==> config.mk <==
export PLATFORM = asap7
export DESIGN_NAME = state_registers_par
export DESIGN_NICKNAME = d
export VERILOG_FILES = /design/src/rtl/state_registers_par.sv
export SDC_FILE = /design/constraint.sdc
export NUM_CORES = 1
export LEC_CHECK = 0
export BUFFER_PORTS_ARGS = -buffer_cell BUFx2_ASAP7_75t_R
export CAP_MARGIN = 10
export CORE_ASPECT_RATIO = 1.25
export CORE_MARGIN = 1.5
export CORE_UTILIZATION = 42
export CORNER = BC
export CTS_BUF_LIST = BUFx8_ASAP7_75t_R
export CTS_CLUSTER_DIAMETER = 15
export DETAILED_ROUTE_END_ITERATION = 10
export PLACE_DENSITY = 0.72
export SYNTH_ARGS = -nofsm -noshare
export SYNTH_HDL_FRONTEND = slang
export SYNTH_SLANG_ARGS = --single-unit
export TNS_END_PERCENT = 5
==> constraint.sdc <==
# times in ps, capacitances in fF
create_clock -name clk -period 201 [get_ports clk]
set_input_delay 20.1 -clock clk [delete_from_list [all_inputs] [get_ports clk]]
set_output_delay 20.1 -clock clk [all_outputs]
set_load 1 [all_outputs]
==> src/rtl/state_registers_par.sv <==
// 16-byte column-major state register with byte-serial load/unload and
// in-place ShiftRows / MixColumns (optionally their inverses).
module state_registers_par #(
    parameter int LANES  = 1,
    parameter int INV_EN = 0
) (
    input  logic                 clk,
    input  logic                 rst,
    input  logic                 op_valid,
    output logic                 op_ready,
    input  logic [1:0]           op,
    input  logic                 inv,
    input  logic [8*LANES-1:0]   din,
    input  logic                 din_valid,
    output logic                 din_ready,
    output logic [8*LANES-1:0]   dout,
    output logic                 dout_valid,
    input  logic                 dout_ready,
    output logic                 done
);

    localparam int BEATS = 16 / LANES;
    localparam int CW    = (BEATS > 2) ? $clog2(BEATS) : 1;
    localparam logic [CW-1:0] LAST    = CW'(BEATS - 1);
    localparam logic [CW-1:0] MC_LAST = CW'(3);

    localparam logic [2:0] ST_IDLE   = 3'd0;
    localparam logic [2:0] ST_LOAD   = 3'd1;
    localparam logic [2:0] ST_SR     = 3'd2;
    localparam logic [2:0] ST_MC     = 3'd3;
    localparam logic [2:0] ST_UNLOAD = 3'd4;

    generate
        if (LANES != 1 && LANES != 2 && LANES != 4) begin : g_bad_lanes
            $error("state_registers_par: LANES must be 1, 2 or 4");
        end
    endgenerate

    logic [2:0]    state;
    logic [CW-1:0] cnt;
    logic          inv_q;
    logic          use_inv;
    logic [7:0]    s     [16];
    logic [7:0]    s_nxt [16];
    logic [31:0]   mixed;

    function automatic logic [7:0] xt(input logic [7:0] a);
        return {a[6:0], 1'b0} ^ (a[7] ? 8'h1b : 8'h00);
    endfunction

    // Multiply by a 4-bit constant: enough for 01/02/03/09/0B/0D/0E.
    function automatic logic [7:0] gmul(input logic [7:0] a, input logic [3:0] c);
        logic [7:0] a2, a4, a8;
        a2 = xt(a);
        a4 = xt(a2);
        a8 = xt(a4);
        return (c[0] ? a : 8'h00) ^ (c[1] ? a2 : 8'h00) ^
               (c[2] ? a4 : 8'h00) ^ (c[3] ? a8 : 8'h00);
    endfunction

    function automatic logic [31:0] mix_col(input logic [31:0] col, input logic iv);
        logic [3:0]  k0, k1, k2, k3;
        logic [31:0] res;
        k0 = iv ? 4'he : 4'h2;
        k1 = iv ? 4'hb : 4'h3;
        k2 = iv ? 4'hd : 4'h1;
        k3 = iv ? 4'h9 : 4'h1;
        res = '0;
        for (int j = 0; j < 4; j++) begin
            res[8*j +: 8] = gmul(col[8*j +: 8], k0) ^
                            gmul(col[8*((j+1)%4) +: 8], k1) ^
                            gmul(col[8*((j+2)%4) +: 8], k2) ^
                            gmul(col[8*((j+3)%4) +: 8], k3);
        end
        return res;
    endfunction

    assign use_inv    = (INV_EN != 0) && inv_q;
    assign op_ready   = (state == ST_IDLE);
    assign din_ready  = (state == ST_LOAD);
    assign dout_valid = (state == ST_UNLOAD);

    always_comb begin
        mixed = mix_col({s[3], s[2], s[1], s[0]}, use_inv);
    end

    genvar gk;
    generate
        for (gk = 0; gk < LANES; gk++) begin : g_dout
            assign dout[8*gk +: 8] = dout_valid ? s[gk] : 8'h00;
        end
    endgenerate

    always_comb begin
        for (int i = 0; i < 16; i++) s_nxt[i] = s[i];
        case (state)
            ST_LOAD: if (din_valid) begin
                for (int i = 0; i < 16 - LANES; i++) s_nxt[i] = s[i+LANES];
                for (int k = 0; k < LANES; k++) s_nxt[16-LANES+k] = din[8*k +: 8];
            end
            ST_SR: begin
                for (int r = 0; r < 4; r++) begin
                    for (int c = 0; c < 4; c++) begin
                        if (use_inv) s_nxt[r+4*c] = s[r+4*((c-r+4)%4)];
                        else         s_nxt[r+4*c] = s[r+4*((c+r)%4)];
                    end
                end
            end
            // Rotate by one column; after four passes every column is back home, mixed.
            ST_MC: begin
                for (int i = 0; i < 12; i++) s_nxt[i] = s[i+4];
                for (int j = 0; j < 4; j++) s_nxt[12+j] = mixed[8*j +: 8];
            end
            ST_UNLOAD: if (dout_ready) begin
                for (int i = 0; i < 16; i++) s_nxt[i] = s[(i+LANES)%16];
            end
            default: ;
        endcase
    end

    always_comb begin
        done = 1'b0;
        if (!rst) begin
            case (state)
                ST_LOAD:   done = din_valid && (cnt == LAST);
                ST_SR:     done = 1'b1;
                ST_MC:     done = (cnt == MC_LAST);
                ST_UNLOAD: done = dout_ready && (cnt == LAST);
                default:   done = 1'b0;
            endcase
        end
    end

    always_ff @(posedge clk) begin
        if (rst) begin
            state <= ST_IDLE;
            cnt   <= '0;
            inv_q <= 1'b0;
            for (int i = 0; i < 16; i++) s[i] <= 8'h00;
        end else begin
            for (int i = 0; i < 16; i++) s[i] <= s_nxt[i];
            case (state)
                ST_IDLE: if (op_valid) begin
                    inv_q <= (INV_EN != 0) ? inv : 1'b0;
                    case (op)
                        2'b00:   state <= ST_LOAD;
                        2'b01:   state <= ST_SR;
                        2'b10:   state <= ST_MC;
                        default: state <= ST_UNLOAD;
                    endcase
                end
                ST_LOAD: if (din_valid) begin
                    if (cnt == LAST) begin
                        cnt   <= '0;
                        state <= ST_IDLE;
                    end else begin
                        cnt <= cnt + 1'b1;
                    end
                end
                ST_SR: state <= ST_IDLE;
                ST_MC: begin
                    if (cnt == MC_LAST) begin
                        cnt   <= '0;
                        state <= ST_IDLE;
                    end else begin
                        cnt <= cnt + 1'b1;
                    end
                end
                ST_UNLOAD: if (dout_ready) begin
                    if (cnt == LAST) begin
                        cnt   <= '0;
                        state <= ST_IDLE;
                    end else begin
                        cnt <= cnt + 1'b1;
                    end
                end
                default: state <= ST_IDLE;
            endcase
        end
    end

endmodule

# After elaboration in Yosys (flattened, before gate mapping)

Memories as Yosys holds them, arrays and structs flattened.
Index checks and enable logic that the tools add are counted.

Register bits after elaboration: 7
Memories kept: 1
Logic and storage cells: 100
Bits in writable memories: 128
Output and inout bits: 12
Bits of input ports: 16

Bitwise operators: 36
Add/sub/neg operators: 1
Reductions and logical operators: 7
Muxes and demuxes: 41
Eq/ne operators: 12

Memories:

| name | depth | width | rd ports | clocked after memory_dff | wr ports | RTL line | source |
|---|---|---|---|---|---|---|---|
| s    | 16    | 8     | 16       | 0                        | 16       | 43       | `logic [7:0] s [16];` |

Operator list:

| kind                  | count |
|---|---|
| $pmux W128 S4         | 1 |
| $mux W128             | 2 |
| $mux W8               | 17 |
| $xor A8 B8 Y8         | 16 |
| $xor A8 B5 Y8         | 4 |
| $mux W5               | 4 |
| $mux W4               | 4 |
| $or A1 B1 Y1          | 16 |
| $mux W3               | 5 |
| $pmux W3 S4           | 1 |
| $pmux W4 S3           | 1 |
| $pmux W3 S3           | 1 |
| $eq A3 B2 Y1 const B  | 2 |
| $ne A2 B2 Y1 const B  | 3 |
| $add A4 B1 Y4 const B | 1 |
| $eq A4 B2 Y1 const B  | 1 |
| $eq A4 B4 Y1 const B  | 1 |
| $mux W1               | 4 |
| $pmux W1 S4           | 1 |
| $reduce_and A4 Y1     | 1 |
| $eq A3 B1 Y1 const B  | 1 |
| $eq A3 B3 Y1 const B  | 1 |
| $logic_not A3 Y1      | 1 |
| $reduce_and A3 Y1     | 1 |
| 6 further kinds       | 7 |

# Longest topological paths before layout

An unclocked memory read counts as a cell.

Word-level depth: 9
Depth in mapped cells: 8
Gate-level depth less buffers: 5

# Worst setup path after synthesis

Ideal clock, no wire load.

Kind: reg2reg
Start: register state[1]
End: memory s[15][1] (netlist: s[0][121])
Path slack: 9.0 ps
Data arrival time: 176.8 ps
Buffers on the path: 3
Stages on the path, launching flop included: 8
Period minus slack after synthesis: 192.0 ps
Cell sequence: DFFHQNx1 > INVx2 > AOI21x1 > OA21x2 > BUFx6f > BUFx6f > BUFx3 > OA31x2

RTL lines:

| element                | RTL line | source |
|---|---|---|
| start, declared        | 39       | `logic [2:0] state;` |
| start signal, assigned | 136      | `state <= ST_IDLE;` |
| start signal, assigned | 146      | `2'b00: state <= ST_LOAD;` |
| start signal, assigned | 147      | `2'b01: state <= ST_SR;` |
| end, declared          | 43       |  |

==> impl_metrics.py <==
metrics = {
    "status": {
        "outcome": "complete, but fails checks",
        "violations": "negative setup slack",
    },
    "place": {
        "io_buffers": 26,
        "hpwlAfterDp_um": 2030,
        "gp_congestion": 0.567,
        "place_area_um2": 143,
    },
    "die": {
        "die_area_um2": 435,
        "die_y_um": 23.0,
        "start_util_pct": 42.6,
        "die-width_um": 19.0,
        "core-area_um2": 314,
        "num_rows": 73,
        "io_pins": 28,
    },
    "clock_tree": {
        "clockBufferDepth": 2,
        "clock-sinks": 135,
        "cts-buffers-inserted": 17,
        "tritoncts": "built",
        "cts.root.buffer_cell": "BUFx8",
        "cts.clk_slew.worst_paths_ps": 12,
        "clk_latency_ps": 51,
        "ctsHtreeMaxLevel": 4,
    },
    "timing": {
        "hold_viol_final": 0,
        "fin_crit_ps": 208,
        "max_freq_ghz": 4.81,
        "grt_setup_unrepaired": "true",
        "holdWs_ps": 2.02,
        "maxSlewHeadroom_pct": 67.3,
        "period_share_pct": 103,
        "worst_pin_slew_ps": 105,
        "setup_ws_ps": -6.69,
        "drv_slew": 0,
        "setup_viol": 47,
        "finClkSkew_ps": 6.03,
    },
    "cells_and_area": {
        "multi_input_area_um2": 83.7,
        "regArea_um2": 39.4,
        "layout.cells.most_common_list": "DFFHQNx1, OA211x2, XNOR2x2, BUFx3, AOI211x1",
        "nets": 1079,
        "post-route-util_pct": 48.6,
        "layout_commonest_cell": "DFFHQNx1",
        "finalInstanceArea_um2": 153,
        "layout-drive-gt1-share_pct": 55.5,
        "fillers": 1471,
        "n_antenna_cell": 0,
        "area_delta_synth_final_pct": 14.1,
    },
    "min_path": {
        "min_path_type": "input port to register",
        "hp-start": "rst",
        "holdPathStages": 3,
        "min_to": "s[0][94]",
    },
    "detailed_routing": {
        "wl_per_cell_um": 2.53,
        "dr.pass1.iters": 4,
        "vias": 9778,
        "vias_per_cell": 8.02,
        "drt_iter0_drc": 276,
        "route.detailed.drc": 0,
        "routed_wl_um": 3080,
        "ant_nets": 0,
    },
    "critical_path": {
        "r2r-end": "s[0][23]",
        "max_stage_delay_ps": 46,
        "r2r-start": "state[1]",
        "crit_type": "register to register",
        "crit_arrival_ps": 242,
        "end_kind": "register",
        "r2r_slack_ps": -7,
        "worstPathRequired_ps": 235,
        "cp_max_fo": 31,
        "rr_worst_depth": 8,
        "path_cells": "BUFx6f -> INVx3 -> BUFx3 -> NAND2x2 -> BUFx10 -> OR2x2 -> OA211x2 -> AOI211x1",
        "crit_slowest_cell": "DFFHQNx2",
        "start_kind": "register",
    },
    "power_and_ir_drop": {
        "power.density_nw_per_um2": 47600,
        "clockPowerShare_pct": 11.4,
        "swShare_pct": 34.6,
        "p_int_uw": 4760,
        "p_leak_uw": 0.113,
        "p_seq_share_pct": 26.9,
        "power_frac_comb_pct": 61.7,
        "vdd_drop_max_v": 0.0170,
        "switchingPower_uw": 2520,
    },
    "logic_synthesis": {
        "synthCells": 985,
        "ys_warn_count": 1,
        "synth_cell_types": 35,
        "syn_nets": 1001,
        "yosysSeqAreaShare_pct": 29.4,
        "synth_area_um2": 134,
        "ys_seq_elements": 135,
        "avgSynthCellArea_um2": 0.136,
    },
    "job": {
        "cap_violations": 0,
    },
    "grt": {
        "grt_overflow_total": 0,
        "grt_pass1_vias": 8911,
        "grt_pass1_wl_um": 4660,
        "track_usage_pct": 8.24,
        "grt_max_degree": 66,
    },
}
-- cells in the mapped netlist --
cell | count | area, µm²
XNOR2x1 | 1 | 0.175
NOR2x1 | 42 | 3.67
AOI21x1 | 10 | 1.17
OA21x2 | 48 | 4.90
AND2x2 | 47 | 4.11
AO32x1 | 7 | 0.816
OA31x2 | 5 | 1.09
AO221x1 | 8 | 1.17
BUFx2 | 92 | 6.71
OR2x2 | 30 | 2.62
OR3x2 | 1 | 0.102
NOR2x2 | 1 | 0.146
BUFx4f | 1 | 0.117
OR3x1 | 23 | 2.01
OR4x1 | 7 | 0.714
AND4x1 | 4 | 0.408
INVx1 | 48 | 2.10
NAND2x1 | 61 | 5.34
AO21x1 | 45 | 3.94
NAND2x2 | 1 | 0.146
XOR2x2 | 21 | 3.37
XNOR2x2 | 92 | 14.8
BUFx3 | 17 | 1.49
BUFx6f | 5 | 0.729
DFFHQNx1 | 135 | 39.4
OA211x2 | 106 | 12.4
OA222x2 | 32 | 5.60
OAI22x1 | 8 | 1.17
AOI211x1 | 64 | 11.2
AND3x1 | 15 | 1.31
OA33x2 | 1 | 0.146
AND5x1 | 1 | 0.117
INVx2 | 2 | 0.117
AO31x2 | 1 | 0.233
OAI21x1 | 3 | 0.350
-- critical path, delay by kind of cell, from the launching register on --
family          cells  cell delay, ps
buf+inv             4              63
flops               1              46
compound gates      2              39
simple gates        2              33
-- flip-flops by register name, indices dropped and copies added (netlist names) --
signal / cells
cnt: 4
s: 128
state: 3
-- metal layers --
| metal | vias up | GRT usage [%] | routed length, µm |
|---|---|---|---|
| M1 | 3667 | - | - |
| M6 | 0 | 0 | 2 |
| M5 | 2 | 1.52 | 49 |
| M7 | - | 0 | 0 |
| M4 | 50 | 1.73 | 292 |
| M2 | 5467 | 19.2 | 1130 |
| M3 | 592 | 17.3 | 1600 |
-- logic make-up after synthesis --
family | after synthesis | share of synthesized area (%)
flip-flops | 135 | 29.4
AND/OR/NAND/NOR | 233 | 15.5
XOR/XNOR | 114 | 13.7
buffers and inverters | 165 | 8.42
AO/OA/AOI/OAI | 338 | 33.0
-- how the worst max path moves through the flow --
stage	slack [ps]	endpoint	start
after floorplan	9	s[0][121]	state[1]
after global placement	-2	s[0][19]	state[0]
after detailed placement	-3	s[0][19]	state[0]
after CTS	-8	dout[3]	state[0]
after global routing	-13	done	state[0]
final	-7	s[0][23]	state[1]
-- repair_timing --
item / 4_1_cts / 5_1_grt
endpoints found under the setup margin: 42 / 112
hold endpoints to repair: 3 / 1
hold buffers: 3 / 1
pin swaps: 4 / 24
setup buffers: 18 / 6
gates resized for setup: 20 / 48
cloned: 2 / 5
-- final cells by class --
class                   count  area share [%]
inverters                  50            1.47
multi-input cells         685            54.8
flip-flops and latches    135            25.8
clock inverters            10           0.344
clock buffers              19            2.18
well taps                 146            2.79
repair buffers            174            12.6
-- power by group through the flow --
stage	registers (µW)	logic, µW	clock network, µW
final	1960	4490	826
after global routing	1980	4630	854
after CTS	1960	4290	824
after detailed placement	1990	4190	0
after global placement	1990	4180	0
after floorplan	1890	3720	0
-- through the flow --
stage | instances | total power (µW) | setup WS [ps] | TNS (ps)
detailed placement | 1156 | 6180 | -2.64 | -20.7
floorplan | 985 | 5610 | 9.05 | 0
global placement | 1156 | 6170 | -1.86 | -4.81
global route | 1219 | 7460 | -12.9 | -512
CTS | 1208 | 7070 | -7.73 | -212
finish | 1219 | 7270 | -6.69 | -150
(Power assumes the default switching activity.)
